**src/rtl/adc_capture_mc.sv**
```systemverilog
`default_nettype none
// ============================================================================
// Module   : adc_capture_mc
// Purpose  : Multi-channel ADC frame capture. Each adc_valid beat captures
//            NUM_CH samples, optionally converting them from offset binary
//            to two's complement. Frames are buffered in a frame FIFO and
//            serialised onto a 32-bit valid/ready stream, one channel per
//            beat. The block also keeps per-channel overflow counters,
//            sticky flags and a saturating count of dropped frames.
// Ports    : clk_adc         - sole clock, rising edge
//            rst             - asynchronous active-high reset
//            adc_data        - NUM_CH packed samples, ch c at [c*W +: W]
//            adc_valid       - frame strobe
//            adc_ovr         - per-channel over-range, qualified by adc_valid
//            fmt_twos        - 1: two's complement, 0: offset-binary passthru
//            ovr_clear       - clears overflow counters and sticky flags
//            out_data        - sign/zero extended sample
//            out_chan        - channel index of out_data
//            out_ovr         - over-range bit captured with this sample
//            out_last        - high on the last channel of a frame
//            out_valid       - stream valid
//            out_ready       - stream ready
//            overflow_detect - any channel counter at or above OVR_THRESH
//            ovr_sticky      - per-channel sticky overflow
//            drop_count      - saturating count of frames dropped on full
//            fifo_full       - FIFO holds FIFO_DEPTH frames
// Revision : 1.0 - initial release
// ============================================================================
module adc_capture_mc #(
  parameter int ADC_WIDTH  = 10,
  parameter int NUM_CH     = 2,
  parameter int FIFO_DEPTH = 8,
  parameter int OVR_THRESH = 3,
  parameter int CH_W       = (NUM_CH > 1) ? $clog2(NUM_CH) : 1
) (
  input  logic                        clk_adc,
  input  logic                        rst,
  input  logic [NUM_CH*ADC_WIDTH-1:0] adc_data,
  input  logic                        adc_valid,
  input  logic [NUM_CH-1:0]           adc_ovr,
  input  logic                        fmt_twos,
  input  logic                        ovr_clear,
  output logic [31:0]                 out_data,
  output logic [CH_W-1:0]             out_chan,
  output logic                        out_ovr,
  output logic                        out_last,
  output logic                        out_valid,
  input  logic                        out_ready,
  output logic                        overflow_detect,
  output logic [NUM_CH-1:0]           ovr_sticky,
  output logic [15:0]                 drop_count,
  output logic                        fifo_full
);

  localparam int              AW        = (FIFO_DEPTH > 1) ? $clog2(FIFO_DEPTH) : 1;
  localparam int              FW        = NUM_CH * ADC_WIDTH;
  localparam logic [AW:0]     C_DEPTH   = (AW+1)'(FIFO_DEPTH);
  localparam logic [CH_W-1:0] C_LAST_CH = CH_W'(NUM_CH - 1);
  localparam logic [7:0]      C_THRESH  = 8'(OVR_THRESH);
  localparam logic [ADC_WIDTH-1:0] C_MSB = ADC_WIDTH'(1) << (ADC_WIDTH - 1);

  typedef enum logic [0:0] {
    S_IDLE = 1'b0,
    S_EMIT = 1'b1
  } state_t;

  // --------------------------------------------------------------------------
  // Capture-side conversion: inverting the MSB of an offset-binary code gives
  // the two's complement code of the same value.
  // --------------------------------------------------------------------------
  logic [FW-1:0] w_conv;
  logic [ADC_WIDTH-1:0] w_msb_flip;

  assign w_msb_flip = {ADC_WIDTH{fmt_twos}} & C_MSB;

  generate
    for (genvar g = 0; g < NUM_CH; g++) begin : g_conv
      assign w_conv[g*ADC_WIDTH +: ADC_WIDTH] =
        adc_data[g*ADC_WIDTH +: ADC_WIDTH] ^ w_msb_flip;
    end
  endgenerate

  // --------------------------------------------------------------------------
  // Frame FIFO
  // --------------------------------------------------------------------------
  logic [FW-1:0]     r_mem_data [FIFO_DEPTH];
  logic [NUM_CH-1:0] r_mem_ovr  [FIFO_DEPTH];
  logic              r_mem_fmt  [FIFO_DEPTH];
  logic [AW-1:0]     r_wr_ptr;
  logic [AW-1:0]     r_rd_ptr;
  logic [AW:0]       r_count;
  logic [AW:0]       w_count_nxt;
  logic              r_full;
  logic              w_empty;
  logic              w_full_now;
  logic              w_push;
  logic              w_pop;
  logic              w_drop;

  assign w_empty    = (r_count == '0);
  assign w_full_now = (r_count == C_DEPTH);
  // A pop on the same edge frees the slot, so a full FIFO can still accept.
  assign w_push     = adc_valid & (~w_full_now | w_pop);
  assign w_drop     = adc_valid & w_full_now & ~w_pop;
  assign w_count_nxt = r_count + (AW+1)'(w_push) - (AW+1)'(w_pop);

  always_ff @(posedge clk_adc) begin
    if (w_push) begin
      r_mem_data[r_wr_ptr] <= w_conv;
      r_mem_ovr[r_wr_ptr]  <= adc_ovr;
      r_mem_fmt[r_wr_ptr]  <= fmt_twos;
    end
  end

  always_ff @(posedge clk_adc or posedge rst) begin
    if (rst) begin
      r_wr_ptr <= '0;
      r_rd_ptr <= '0;
      r_count  <= '0;
      r_full   <= 1'b0;
    end else begin
      if (w_push) r_wr_ptr <= r_wr_ptr + 1'b1;
      if (w_pop)  r_rd_ptr <= r_rd_ptr + 1'b1;
      r_count <= w_count_nxt;
      r_full  <= (w_count_nxt == C_DEPTH);
    end
  end

  assign fifo_full = r_full;

  // --------------------------------------------------------------------------
  // Serialiser FSM
  // --------------------------------------------------------------------------
  state_t          r_state;
  state_t          w_state_nxt;
  logic [CH_W-1:0] r_chan;
  logic [CH_W-1:0] w_chan_nxt;
  logic [FW-1:0]   r_frm_data;
  logic [NUM_CH-1:0] r_frm_ovr;
  logic            r_frm_fmt;

  always_ff @(posedge clk_adc or posedge rst) begin
    if (rst) begin
      r_state <= S_IDLE;
      r_chan  <= '0;
    end else begin
      r_state <= w_state_nxt;
      r_chan  <= w_chan_nxt;
    end
  end

  always_comb begin
    w_state_nxt = r_state;
    w_chan_nxt  = r_chan;
    w_pop       = 1'b0;
    case (r_state)
      S_IDLE: begin
        if (!w_empty) begin
          w_pop       = 1'b1;
          w_chan_nxt  = '0;
          w_state_nxt = S_EMIT;
        end
      end
      S_EMIT: begin
        if (out_ready) begin
          if (r_chan != C_LAST_CH) begin
            w_chan_nxt = r_chan + 1'b1;
          end else if (!w_empty) begin
            // Back-to-back frame: reload without an idle bubble.
            w_pop      = 1'b1;
            w_chan_nxt = '0;
          end else begin
            w_state_nxt = S_IDLE;
          end
        end
      end
      default: begin
        w_state_nxt = S_IDLE;
      end
    endcase
  end

  always_ff @(posedge clk_adc or posedge rst) begin
    if (rst) begin
      r_frm_data <= '0;
      r_frm_ovr  <= '0;
      r_frm_fmt  <= 1'b0;
    end else if (w_pop) begin
      r_frm_data <= r_mem_data[r_rd_ptr];
      r_frm_ovr  <= r_mem_ovr[r_rd_ptr];
      r_frm_fmt  <= r_mem_fmt[r_rd_ptr];
    end
  end

  // Channel select as an explicit mux so non-power-of-two NUM_CH never
  // indexes past the frame.
  logic [ADC_WIDTH-1:0] w_smp;
  logic                 w_smp_ovr;

  always_comb begin
    w_smp     = '0;
    w_smp_ovr = 1'b0;
    for (int c = 0; c < NUM_CH; c++) begin
      if (r_chan == CH_W'(c)) begin
        w_smp     = r_frm_data[c*ADC_WIDTH +: ADC_WIDTH];
        w_smp_ovr = r_frm_ovr[c];
      end
    end
  end

  always_comb begin
    if (r_frm_fmt) begin
      out_data = {{(32-ADC_WIDTH){w_smp[ADC_WIDTH-1]}}, w_smp};
    end else begin
      out_data = {{(32-ADC_WIDTH){1'b0}}, w_smp};
    end
  end

  assign out_valid = (r_state == S_EMIT);
  assign out_chan  = r_chan;
  assign out_ovr   = w_smp_ovr;
  // Gated with valid so a single-channel build still reads 0 in reset/idle.
  assign out_last  = out_valid & (r_chan == C_LAST_CH);

  // --------------------------------------------------------------------------
  // Overflow accounting
  // --------------------------------------------------------------------------
  logic [7:0]        r_ovr_cnt     [NUM_CH];
  logic [7:0]        w_ovr_cnt_nxt [NUM_CH];
  logic [NUM_CH-1:0] r_ovr_sticky;
  logic [NUM_CH-1:0] w_sticky_nxt;
  logic              r_ovr_detect;
  logic              w_detect_nxt;

  always_comb begin
    w_sticky_nxt = r_ovr_sticky;
    w_detect_nxt = 1'b0;
    for (int c = 0; c < NUM_CH; c++) begin
      w_ovr_cnt_nxt[c] = r_ovr_cnt[c];
      // Clear takes priority over an overflow on the same edge.
      if (ovr_clear) begin
        w_ovr_cnt_nxt[c] = 8'd0;
        w_sticky_nxt[c]  = 1'b0;
      end else if (adc_valid && adc_ovr[c]) begin
        if (r_ovr_cnt[c] != 8'hFF) w_ovr_cnt_nxt[c] = r_ovr_cnt[c] + 8'd1;
        w_sticky_nxt[c] = 1'b1;
      end
      if (w_ovr_cnt_nxt[c] >= C_THRESH) w_detect_nxt = 1'b1;
    end
  end

  always_ff @(posedge clk_adc or posedge rst) begin
    if (rst) begin
      for (int c = 0; c < NUM_CH; c++) r_ovr_cnt[c] <= 8'd0;
      r_ovr_sticky <= '0;
      r_ovr_detect <= 1'b0;
    end else begin
      for (int c = 0; c < NUM_CH; c++) r_ovr_cnt[c] <= w_ovr_cnt_nxt[c];
      r_ovr_sticky <= w_sticky_nxt;
      r_ovr_detect <= w_detect_nxt;
    end
  end

  assign ovr_sticky      = r_ovr_sticky;
  assign overflow_detect = r_ovr_detect;

  // --------------------------------------------------------------------------
  // Drop accounting (not affected by ovr_clear)
  // --------------------------------------------------------------------------
  logic [15:0] r_drop_cnt;

  always_ff @(posedge clk_adc or posedge rst) begin
    if (rst) begin
      r_drop_cnt <= 16'd0;
    end else if (w_drop && (r_drop_cnt != 16'hFFFF)) begin
      r_drop_cnt <= r_drop_cnt + 16'd1;
    end
  end

  assign drop_count = r_drop_cnt;

endmodule
`default_nettype wire

```
**config.mk**
```make
export PLATFORM = ihp-sg13g2
export DESIGN_NAME = adc_capture_mc
export DESIGN_NICKNAME = d
export VERILOG_FILES = /design/src/rtl/adc_capture_mc.sv
export SDC_FILE = /design/constraint.sdc
export NUM_CORES = 1
export LEC_CHECK = 0
export BUFFER_PORTS_ARGS = -buffer_cell sg13g2_buf_4
export CAP_MARGIN = 10
export CELL_PAD_IN_SITES_DETAIL_PLACEMENT = 0
export CELL_PAD_IN_SITES_GLOBAL_PLACEMENT = 2
export CORE_MARGIN = 20
export CORE_UTILIZATION = 40
export CTS_CLUSTER_DIAMETER = 120
export DETAILED_ROUTE_END_ITERATION = 6
export GPL_TIMING_DRIVEN = 0
export PLACE_DENSITY_LB_ADDON = 0.1
export SYNTH_ARGS = -nofsm -noshare
export SYNTH_HDL_FRONTEND = slang
export SYNTH_SLANG_ARGS = --single-unit
```
**constraint.sdc**
```tcl
create_clock -name clk_adc -period 1.61 [get_ports clk_adc]
set_input_delay 0.2415 -clock clk_adc [delete_from_list [all_inputs] [get_ports clk_adc]]
set_output_delay 0.2415 -clock clk_adc [all_outputs]
set_load 0.05 [all_outputs]
```
# After elaboration in Yosys (flattened, before gate mapping)
# Memories as Yosys holds them, arrays and structs flattened. A register that Yosys moved wholly into a read port is not among the register bits.
# Index checks and enable logic that the tools add are counted.
# totals
out_inout_bits	56
reg_bits	48
mem_count	3
mem_bits_rw	184
# classes
bitwise_logic	10
n_eq_ne	7
muxes	29
magnitude_cmp	2
reduce_logical	7
n_addsub	8
# mem_list
name	words	width	rd	rd_clocked_by_memory_dff	write_ports	line_no	text
r_mem_data	8	20	1	1	1	86	logic [FW-1:0] r_mem_data [FIFO_DEPTH];
r_mem_ovr	8	2	1	1	1	87	logic [NUM_CH-1:0] r_mem_ovr [FIFO_DEPTH];
r_mem_fmt	8	1	1	1	1	88	logic r_mem_fmt [FIFO_DEPTH];
# ops
operator	n
8-bit two-way mux	6
32-bit two-way mux	1
10-bit bitwise XOR	2
1-bit two-way mux	18
16-bit by 1-bit adder with 16-bit output (second input constant)	1
8-bit by 1-bit adder with 8-bit output (second input constant)	2
8-bit by 2-bit greater-or-equal comparator with 1-bit output (second input constant)	2
16-bit inequality test (second input constant)	1
8-bit inequality test (second input constant)	2
10-bit two-way mux	1
4-bit equality test (second input constant)	2
3-bit by 1-bit adder with 3-bit output (second input constant)	2
1-bit one-hot mux with 2 select lines	3
4-bit by 1-bit adder with 4-bit output	1
1-bit bitwise AND	4
4-bit zero test	1
2-bit inequality test (second input constant)	2
2-bit nonzero test	2
4-bit by 1-bit subtractor with 4-bit output	1
1-bit logical AND	3
1-bit inverter	3
2-bit AND reduction	1
1-bit adder (second input constant)	1
1-bit OR	1

# Logic depth before layout (Yosys ltp)
# Gate-level depths: netlist (run 1).
# depth
word_depth	10
ltp_mapped	10

# Least setup slack after synthesis (run 1)
# OpenSTA, ideal clock, no wires.
# synth_timing
path_type	reg-to-output
start	reg r_chan, in the netlist out_chan
end	out out_data[11]
arrival_ns	1.415
path_slack_ns	-0.046
path_stages_with_launch	5
n_path_buf	2
cell_sequence	dfrbpq_1 -> buf_2 -> mux2_1 -> and2_1 -> buf_1
# synth_between
elab_chain_len	2
# synth_lines
item	line_no	text
start: declaration	136	logic [CH_W-1:0] r_chan;
start signal: assignment	148	r_chan <= w_chan_nxt;
10-bit two-way mux	204	if (r_chan == CH_W'(c)) begin
32-bit two-way mux	212	if (r_frm_fmt) begin
end: declaration	43	output logic [31:0] out_data,
# No other way between the ends.

# Final worst setup path (run 1)
# layout_timing
start	reg r_count[1]
end	mem r_mem_data[5][11] (netlist bit)
# layout_between
elab_chain_len	9
word_cells_on_any_way	11
cone_classes	eq/ne: 1; mux: 6; bitwise: 3; reduce/logical: 1
# layout_lines
item	line_no	text
start: declaration	91	logic [AW:0] r_count;
start signal: assignment	124	r_count <= w_count_nxt;
4-bit zero test	100	assign w_empty = (r_count == '0);
1-bit two-way mux	158, 168	
1-bit two-way mux	166	if (r_chan != C_LAST_CH) begin
1-bit two-way mux	165	if (out_ready) begin
1-bit one-hot mux with 2 select lines	156	case (r_state)
1-bit OR (*)	103	assign w_push = adc_valid & (~w_full_now | w_pop);
1-bit bitwise AND (*)	103	
1-bit two-way mux (*)	108	if (w_push) begin
1-bit two-way mux (implied by the code) (*)	109	r_mem_data[r_wr_ptr] <= w_conv;
end: declaration	86	
# Mark *: on every way between the ends. The rest lies on a longest branch, timed or not.

==> results.txt, run 1 <==
- The post-route netlist has 14.8% of its cells at a drive strength greater than 1.
- After detailed routing, the Metal3 layer carries 18700 microns of wire.
- Among all flip-flop cells after synthesis, the most frequent one is sg13g2_dfrbpq_1.
- GR Overflow Total: 0
* Die X-Extent: 274 microns
* Yosys top cell area share: 57.3%
- Post-DR vias/cell: 5.84
- After routing the design area is 0.0270 sq mm.
- Entering global routing, the biggest net connects 9 pins.
- DRC errors left: 0
- After the first detailed-routing iteration, the DRC count stood at 190.
- During tapcell insertion the tool placed 0 well taps.
* Initial core utilization: 40.6%
- Dividing the detail-routed wire length by the instance count gives 32.1 microns.
- Worst VDD drop: 0.0124 V
- Averaged over all synthesized cells, the footprint is 23.2 sq um.
- For this block, the routed nets add up to 42100 microns of wire.
- The worst path uses 95.0% of the clock period.
- Cell leakage power: 1.87 uW
* Sequential share of power: 48.4%
* TritonRoute pass-1 iters: 4
- Measured against its own limit, the worst slew margin works out to 84.9%.
- Nets: 1343
- Category of the worst setup path capture point: flop
* Proportion of total power due to net switching: 25.1%
- After layout, the worst setup slack is 80.8 ps.
- The area growth from synthesis to layout is 23.7%.
- Summed over all nets, the half-perimeter wirelength after detailed placement is 31300 microns.
- Sinks on the clock net: 255
- Filler Cells Inserted: 2929
- Via count of the first global-routing pass: 8361
- Number of violations of the max-capacitance limit: 0
* Number of register bits inferred by synthesis: 255
- Worst Tran Pin Value: 379 ps
- Final setup violation count: 0
- Hold Crit Class: in2reg
- The die covers 0.0748 sq mm.
- The commonest cells after synthesis are 255 x sg13g2_dfrbpq_1, 183 x sg13g2_mux2_1, 79 x sg13g2_buf_1.
- Clock tree synthesis selected as its root buffer the cell sg13g2_buf_8.
- Startpoint type of the worst setup path: flop
- The initial antenna violation count is 0.
* Number of top-level design ports: 84
- The internal portion of the total power is 20500 uW.
- Netlist Area Pre-Place: 0.0218 sq mm
- Achievable frequency: 654 MHz
* Metal2 WL: 23200 microns
* Gate count of the mapped netlist: 941
- Crit path time final: 1530 ps
- Number of distinct library cells after synthesis: 34
* Synthesis warning total: 1
- Power spread over the standard cell area amounts to 1010 mW/mm^2.
- The number of hold violations in the final report came to 0.
- For this run, the total global-route usage over all layers was measured as 7.43%.
- Summed over all nets, the switching power comes to 6870 uW.
- Detailed routing placed a total of 270 microns of wire on Metal4.
* Number of max-fanout violations in the final report: 0
- Final-layout worst hold slack: 131 ps
- The region available for standard cell placement spans 0.0538 sq mm.
- Crit path arrival time: 1700 ps
- The biggest area contributor in the post-synthesis netlist is sg13g2_dfrbpq_1.
* Power share of the clock group: 18.8%
* Antenna Cells: 0
- Clock network latency to the later pin of the worst-skew pair: 300 ps
* Antenna Violating Nets Remaining: 0
- Post-place instance area: 0.0245 sq mm
- From bottom edge to top edge, the die measures 274 microns.
- Prior to clock tree synthesis, the placed netlist has a worst setup slack of -648 ps.
- Buffers placed on the I/O ports in this run total 63.
* Clock tree from TritonCTS: built
* Clock tree buffer depth: 3
* Fraction of the yosys area taken by sequential cells: 57.3%
- Of all nets on the critical path, the largest fanout is 8.
- Final weighted congestion in routability-driven placement: 0.471
* Combinational Power Share: 32.8%
* Critical path class: reg2reg
- Non-filler instance count after layout: 1314
* Most common cell in the synthesized netlist: sg13g2_dfrbpq_1
* Number of CTS-inserted buffers: 41
* Summed negative setup slack over all endpoints: 0 ps
* Result of the run: completed
- The H-tree generated during clock tree synthesis spans 3 levels.
* Number of rows created at floorplan: 61
* Clock slew at reported path FFs: 30 ps
* Cell types occupying the most area after synthesis: sg13g2_dfrbpq_1 57%, sg13g2_mux2_1 15%, sg13g2_mux4_1 8.0%
* Instance count after placement with tap cells included: 1252
- The final count of pins violating max slew is 0.
- Setup Skew: 5.35 ps
* First-pass GRT wire length: 62700 microns
- Data on the critical path is required at its endpoint by 1780 ps.
- Via total after detailed routing: 7678
## kinds of logic (layout without fill, tap and decap cells)
kind of cell,after synthesis,after routing,synth area share (%)
and+or+nand+nor,191,191,8.05
other,1,184,0.0333
AOI/OAI and AO/OA,110,110,4.71
DFF,255,255,57.3
muxes,231,231,23.4
xor gates and xnor gates,21,21,1.40
buffers and inverters,132,322,5.11
## per-layer routing
metal / vias to the layer above / share of wire (%) / GRT usage (%)
Metal1: 4162 / - / -
Metal2: 3482 / 55 / 18.2
Metal3: 34 / 44 / 12.0
Metal4: 0 / 0.64 / 0.0752
Metal5: - / 0 / 0
## through the flow
| step | util, % | power, uW |
|---|---|---|
| 4_1_cts | 49.5 | 27300 |
| 5_1_grt | 50.2 | 28500 |
| 3_5_place_dp | 45.6 | 21900 |
| 2_1_floorplan | - | 19200 |
| 6_report | 50.2 | 27400 |
| 3_3_place_gp | 44.7 | 21600 |
## cells in the final DEF (no fill, tap or decap), drive strengths merged, types with 3 or more instances in the layout
master,instances
or4,3
nor2b,30
nor2,37
mux4,46
and2,12
inv,17
a21oi,70
buf,305
and3,8
nor3,11
and4,4
nand4,22
nand2,33
mux2,185
tiehi,184
dfrbpq,255
o21ai,34
nor4,6
a221oi,4
xnor2,17
nand3,19
xor2,4
## repair_timing
action,in CTS,in global routing
hold buffers,0,0
setup buffers,12,11
gates cloned,0,0
pin swaps,5,7
setup endpoints to repair,209,156
resized for setup,71,39
## final timing paths
check / slack (ps) / cells after the start / endpoint / startpoint
min: 130 / 3 / out_chan$_DFFE_PP0P_ / out_ready
min in group asynchronous: 280 / 3 / r_count[3]$_DFF_PP0_ / rst
max in group asynchronous: 440 / 6 / r_frm_data[8]$_DFFE_PP0P_ / rst
max reg2reg: 80 / 11 / r_mem_data[5][11]$_DFFE_PP_ / r_count[1]$_DFF_PP0_
max: 80 / 11 / r_mem_data[5][11]$_DFFE_PP_ / r_count[1]$_DFF_PP0_
min reg2reg: 280 / 2 / r_mem_data[6][9]$_DFFE_PP_ / r_mem_data[6][9]$_DFFE_PP_
## worst max-delay path: stages, from the launching register on
cell	delay, ps
sg13g2_dfrbpq_2	190
sg13g2_buf_16	80
sg13g2_buf_8	80
sg13g2_nor3_2	100
sg13g2_nand4_1	150
sg13g2_buf_4	130
sg13g2_buf_16	80
sg13g2_nand4_1	50
sg13g2_buf_4	130
sg13g2_buf_2	140
sg13g2_buf_8	120
sg13g2_mux2_1	170
## registers in the layout, indices dropped and copies added (netlist names), 2 cells and up
name	flops
r_frm_data	20
drop_count	16
r_rd_ptr	3
r_mem_data	160
r_mem_ovr	16
r_count	4
r_mem_fmt	8
r_ovr_cnt	16
ovr_sticky	2
r_wr_ptr	3
r_frm_ovr	2
## layout make-up
| type | instances | area [sq um] | area share [%] |
|---|---|---|---|
| plain buffers | 116 | 1190 | 4.41 |
| clock buffers | 41 | 1660 | 6.17 |
| clock inverters | 1 | 5.44 | 0.0202 |
| inverters | 16 | 88.9 | 0.329 |
| multi-input cells | 553 | 8250 | 30.6 |
| flip-flops and latches | 255 | 12500 | 46.3 |
| tie cells | 184 | 1340 | 4.95 |
| repair buffers | 148 | 1960 | 7.27 |
## power groups by stage
stage | registers (uW) | logic, uW | clock network (uW)
2_1_floorplan | 13000 | 6150 | 0
4_1_cts | 13300 | 8830 | 5230
5_1_grt | 13500 | 9650 | 5440
3_5_place_dp | 13300 | 8580 | 0
6_report | 13200 | 8970 | 5150
3_3_place_gp | 13300 | 8310 | 0
(Power assumes the default switching activity.)
==> inputs of run 2 (changes only) <==
==> constraint.sdc (replaced) <==
create_clock -name clk_adc -period 1.74 [get_ports clk_adc]
set_input_delay 0.261 -clock clk_adc [delete_from_list [all_inputs] [get_ports clk_adc]]
set_output_delay 0.261 -clock clk_adc [all_outputs]
set_load 0.05 [all_outputs]
==> results.txt, run 2 (synthesized netlist as in run 1, its figures left out) <==
- Result of the run: completed
- Clock tree synthesis selected as its root buffer the cell sg13g2_buf_8.
- HPWL reported at the end of detailed placement: 31700 microns
* Filler Cells Inserted: 3001
- Die Y-Extent: 274 microns
* Nets: 1330
- The die covers 0.0748 sq mm.
- In this run the power density over the cells is 943 mW/mm^2.
* Most common cell after layout, fill and taps aside: sg13g2_dfrbpq_1
- Worst VDD drop: 0.0140 V
- Data arrives at the worst endpoint at 1820 ps.
* Antenna Cells: 0
* Clock tree buffer depth: 3
- After global routing, the most crowded layer is Metal2.
- In this run the worst hold path is classified as in2reg.
* Cell at the slowest stage of the critical path: sg13g2_nor4_2
* Layout-stage area growth over the synthesis result: 21.6%
* Pin count of the biggest net entering global routing: 9
- In the routed design, unresolved DRC markers number 0.
* Port-buffer cells: 63
- Dividing the detail-routed wire length by the instance count gives 32.4 microns.
* Number of max-fanout violations in the final report: 0
- The number of hold violations in the final report is 0.
- Metal3 GRT Util: 11.9%
- After layout, the worst setup slack is 96.5 ps.
* Total area of multi-input combinational cells: 0.00822 sq mm
- Clock network latency to the later pin of the worst-skew pair: 290 ps
- Cell leakage power: 1.88 uW
* Largest register FFs: 160
- In the layout the commonest cells are 255 x sg13g2_dfrbpq_1, 184 x sg13g2_tiehi, 183 x sg13g2_mux2_1.
* Sequential share of power: 48.9%
- Achievable frequency: 608 MHz
- Final weighted congestion in routability-driven placement: 0.470
- Largest registers in the final layout: r_mem_data: 160 flops, r_frm_data: 20 flops
- Metal2 track demand over resource: 18.6%
- Cells with a size suffix above 1 make up 13.7% of the layout.
- Total number of tap cells: 0
- Post-place instance area: 0.0245 sq mm
- Clock slew at reported path FFs: 30 ps
- The worst pin sits at a relative slew slack of 81.2%.
* Power share of the clock group: 19.0%
- TritonRoute pass-1 iters: 4
- Ratio of final minimum period to clock period: 94.5%
- Post-DR vias/cell: 5.90
* Worst-path maximum fanout: 8
- Between clock sinks in the finished design, the worst skew comes to 5.93 ps.
* Wire length after detailed routing: 42100 microns
- Top reg by flops: r_mem_data
- Across every metal layer, demand over resource in global routing totals 7.45%.
* Via count of the first global-routing pass: 8186
- Via total after detailed routing: 7682
* GR Overflow Total: 0
- Once the floorplan was initialized, standard cells occupied 40.6% of the core.
* Pre-CTS WS: -512 ps
* Buffer and inverter count on the worst path: 5
* Antenna Violating Nets Remaining: 0
- Number of violations of the max-capacitance limit: 0
- Critical path class: reg2reg
- Summed over all nets, the switching power comes to 6310 uW.
- Number of levels the H-tree was split into: 3
- Combinational logic burns 32.1% of the power.
- The initial antenna violation count is 0.
- The die is 274 microns wide.
- Worst Tran Pin Value: 471 ps
* Metal4 track demand over resource: 0%
* Sinks on the clock net: 255
- DRC marker count from the first detailed-route iteration: 213
* Number of CTS-inserted buffers: 41
- Setup violations remaining at the end of the flow were counted as 0.
* Dominant delay contributor by cell family on the critical path: simple AND/OR/NAND/NOR gates
- Traced cell by cell, the critical path runs through buf_16 > buf_2 > nor3_2 > nand4_1 > buf_4 > buf_16 > buf_4 > nor4_2 > nand4_1 > mux2_1.
* Core footprint: 0.0538 sq mm
- Category of the worst setup path capture point: flop
- 84 I/O pins were placed.
- Clock tree from TritonCTS: built
- Registers take 0.0125 sq mm.
- The first global-routing pass estimated 63200 microns of wire.
- Stage delay of the slowest cell on the critical path: 240 ps
- Crit path time final: 1640 ps
* Final-report max-slew violation count: 0
- The internal power of the cells totals 18700 uW.
* Number of rows created at floorplan: 61
- Finished layout cell area: 0.0265 sq mm
- Proportion of total power due to net switching: 25.2%
- CP Data Required Time: 1910 ps
- Instance count after placement with tap cells included: 1252
- Non-filler instance count after layout: 1301
* Startpoint type of the worst setup path: flop
[run 2: cell types whose count changed in the layout (fill, tap and decap cells not counted), sizes merged]
cell	change
buf	-13
[run 2: metrics by stage]
stage	setup TNS [ps]	total power [uW]	util (%)	hold WS (ps)
after CTS	0	25200	49.1	129
after floorplan	0	17800	-	262
after global routing	-1.47	26100	49.3	134
final	0	25000	49.3	164
after detailed placement	-32240	20300	45.6	277
after global placement	-45170	20000	44.7	272
[run 2: per-layer routing]
| layer | vias to the layer above | wire [microns] |
|---|---|---|
| Metal1 | 4135 | - |
| Metal2 | 3498 | 23100 |
| Metal3 | 47 | 18700 |
| Metal4 | 2 | 347 |
| Metal5 | - | 12 |
[run 2: cell type report]
type / count / share of cell area [%]
multi-input combinational: 553 / 31.0
tie: 184 / 5.03
inverter: 16 / 0.328
clock inverter: 1 / 0.0205
timing repair buffer: 135 / 6.12
sequential: 255 / 47.1
buffer: 116 / 4.18
clock buffer: 41 / 6.27
[run 2: power groups by stage]
stage,combinational [uW],clock [uW],sequential [uW]
after global placement,7680,0,12300
after floorplan,5700,0,12100
after detailed placement,7970,0,12300
after global routing,8630,5030,12400
final,8040,4760,12200
after CTS,8100,4830,12300
[run 2: final timing paths]
| path | start | end | slack [ps] | depth (start not counted) |
|---|---|---|---|---|
| setup / recovery | r_count[1]$_DFF_PP0_ | drop_count[14]$_DFFE_PP0P_ | 100 | 10 |
| hold / removal | out_ready | out_chan$_DFFE_PP0P_ | 160 | 3 |
| setup reg to reg | r_count[1]$_DFF_PP0_ | drop_count[14]$_DFFE_PP0P_ | 100 | 10 |
| hold reg to reg | r_mem_data[3][9]$_DFFE_PP_ | r_mem_data[3][9]$_DFFE_PP_ | 280 | 2 |
| max in group asynchronous | rst | r_frm_data[15]$_DFFE_PP0P_ | 510 | 6 |
| min in group asynchronous | rst | r_count[3]$_DFF_PP0_ | 320 | 3 |
[run 2: what timing repair did]
item                                    in CTS  in global routing
setup buffers                                1                  7
resized for setup                           44                 21
hold buffers                                 0                  0
pin swaps                                    1                  2
endpoints found under the setup margin     166                137
[run 2: worst min-delay path, stage by stage]
cell,delay [ps]
sg13g2_buf_4,70
sg13g2_nand2_1,30
sg13g2_o21ai_1,50
==> inputs of run 3 (changes only) <==
==> constraint.sdc (replaced) <==
create_clock -name clk_adc -period 1.74 [get_ports clk_adc]
set_input_delay 0.435 -clock clk_adc [delete_from_list [all_inputs] [get_ports clk_adc]]
set_output_delay 0.435 -clock clk_adc [all_outputs]
set_load 0.05 [all_outputs]
==> results.txt, run 3 (synthesized netlist as in run 1, its figures left out) <==
- Post-place instance area: 0.0245 sq mm
* Most common cell after layout, fill and taps aside: sg13g2_dfrbpq_1
* Top reg by flops: r_mem_data
* Via total after detailed routing: 7679
- TritonRoute pass-1 iters: 4
* Die Y-Extent: 274 microns
* First-pass GRT wire length: 62300 microns
- After detailed routing, the number of vias per cell comes to 5.86.
- TritonCTS built the clock tree.
- The flow ran to the end, and the final reports show no timing, DRC or antenna violations.
- In the final layout, the registers with the most flip-flops are r_mem_data: 160 flops, r_frm_data: 20 flops.
- The first routing iteration left 183 violations.
- Worst Tran Pin Value: 373 ps
- Largest register FFs: 160
- Wire length after detailed routing: 42100 microns
- Setup slack, reg-to-reg: 110 ps
- Leading cell types in the layout, fill and taps excluded: 254 x sg13g2_dfrbpq_1, 184 x sg13g2_tiehi, 182 x sg13g2_mux2_1
- Counting buffers and inverters, the worst setup path is 7 cells deep.
- Of all nets on the critical path, the largest fanout is 5.
- Pin count of the biggest net entering global routing: 9
- Most used cell, CP: sg13g2_buf_8
- Nets: 1340
* Via count of the first global-routing pass: 8320
- Among cell families on the critical path, the largest total delay comes from buffers and inverters.
- In the global route stage, overall resource usage came out at 7.38%.
- Data on the critical path arrives at its endpoint at 1230 ps.
* Sequence of cells on the critical path: buf_8 > mux2_2 > and2_2 > buf_8 > buf_2 > buf_1 > buf_8
* Ratio of total power to cell area: 951 mW/mm^2
- Cell leakage power: 1.88 uW
- After detailed routing, the average wire length per cell comes to 32.1 microns.
- Antenna Violating Nets Remaining: 0
- CP Data Required Time: 1300 ps
- The total area inside the core boundary comes to 0.0538 sq mm.
- In this run the critical register-to-register path is launched from r_count[1]$_DFF_PP0_.
* Clock slew at reported path FFs: 30 ps
- In this design, the stage delay of the slowest critical-path cell is 190 ps.
- The number of buffers and inverters on the critical path is 5.
- 84 I/O pins were placed.
- The final count of pins violating max slew was 0.
- Post-layout util: 50.0%
- Finished layout cell area: 0.0269 sq mm
- The min-delay analysis places its worst path in the category reg2reg.
- Die X-Extent: 274 microns
- Crit path launch: out_chan$_DFFE_PP0P_
- The worst setup path is launched from a flop.
- The HPWL after detailed placement is 31300 microns.
- For this run the aggregate overflow at the end of global routing stands at 0.
- Final setup violation count: 0
- The design draws 25500 uW.
* Critical path class: reg2out
- The post-route netlist has 14.6% of its cells at a drive strength greater than 1.
- Compared with the post-synthesis result, the final layout area differs by 23.2%.
- Die outline area: 0.0748 sq mm
- Critical Path End: out_data[21]
- In this run the core area contains 61 standard-cell rows.
- In this run the number of H-tree levels came out at 3.
- Once routing completed, OpenROAD measured the worst setup slack at 75.3 ps.
- DRC errors left: 0
- Antenna violations before repair: 0
- Buffers placed on the I/O ports in this run total 63.
- During tapcell insertion the tool placed 0 well taps.
* Number of max-fanout violations in the final report: 0
* Pre-CTS WS: -518 ps
- Counting along the longest clock path gives a buffer depth of 3.
- Counting every sink on the clock net gives 255.
- Max-cap violations in this run came to 0.
- Setup Skew: 9.35 ps
* Crit path time final: 1660 ps
- Clock network latency to the later pin of the worst-skew pair: 300 ps
- Final hold violation count: 0
- In this run, CTS created clock tree buffers numbering 41.
- Unrepaired setup endpoints after global routing: true
- The worst setup path is captured at an output port.
- Ratio of final minimum period to clock period: 95.7%
- Measured in cells, the most critical reg-to-reg path has a length of 10.
- Slew Limit Headroom: 85.1%
- Final weighted congestion in routability-driven placement: 0.471
- Achievable frequency: 601 MHz
- Antenna Cells: 0
- The filler cells instantiated in the layout total 2926.
- For this configuration, the core starts out at a cell density of 40.6%.
- The root buffer cell chosen for the clock tree is sg13g2_buf_8.
* Worst VDD drop: 0.0125 V
- The endpoint identified for the worst register-to-register timing path is drop_count[14]$_DFFE_PP0P_.
- For the final routed database, the setup TNS stands at 0 ps.
- The slowest stage of the critical path is the sg13g2_dfrbpq_2 cell.
[run 3: worst min path at each step]
stage / from / to / slack, ps / depth (start not counted)
after floorplan: r_mem_data[1][19]$_DFFE_PP_ / r_mem_data[1][19]$_DFFE_PP_ / 260 / 2
after global placement: r_mem_data[2][19]$_DFFE_PP_ / r_mem_data[2][19]$_DFFE_PP_ / 270 / 2
after detailed placement: r_mem_data[6][9]$_DFFE_PP_ / r_mem_data[6][9]$_DFFE_PP_ / 280 / 2
after CTS: r_mem_data[6][9]$_DFFE_PP_ / r_mem_data[6][9]$_DFFE_PP_ / 280 / 2
after global routing: r_mem_data[6][9]$_DFFE_PP_ / r_mem_data[6][9]$_DFFE_PP_ / 290 / 2
final: r_mem_data[6][9]$_DFFE_PP_ / r_mem_data[6][9]$_DFFE_PP_ / 280 / 2
[run 3: cell type report]
type | count | area, sq um | share of cell area, %
Tie cell | 184 | 1340 | 4.97
Timing Repair Buffer | 145 | 1870 | 6.98
Multi-Input combinational cell | 553 | 8220 | 30.6
Buffer | 116 | 1190 | 4.42
Clock inverter | 1 | 5.44 | 0.0203
Sequential cell | 255 | 12500 | 46.5
Inverter | 16 | 88.9 | 0.331
Clock buffer | 41 | 1660 | 6.19
[run 3: tightest hold or removal path, stage by stage (launching register included)]
cell             delay, ps
sg13g2_dfrbpq_1        170
sg13g2_nand2_1          30
sg13g2_o21ai_1          40
[run 3: power by group]
| group | switching, uW | internal, uW |
|---|---|---|
| registers | 821 | 11400 |
| clock network | 1720 | 3050 |
| logic | 3860 | 4670 |
| total | 6400 | 19100 |
[run 3: routing by layer]
metal	vias to the layer above	GRT usage [%]	wire [microns]
Metal5	-	0	0
Metal4	0	0.0694	301
Metal3	44	12.0	18700
Metal2	3486	18.0	23100
Metal1	4149	-	-
[run 3: repair_timing]
item | CTS | global route
setup endpoints to repair | 182 | 145
setup buffers | 4 | 14
endpoints found under the hold margin | 0 | 0
gates resized for setup | 53 | 46
pin swaps | 2 | 4
hold buffers | 0 | 0
[run 3: stage by stage]
stage / instances / hold slack [ps]
4_1_cts: 1297 / 284
6_report: 1311 / 283
3_5_place_dp: 1252 / 277
2_1_floorplan: 1124 / 262
3_3_place_gp: 1187 / 272
5_1_grt: 1311 / 291
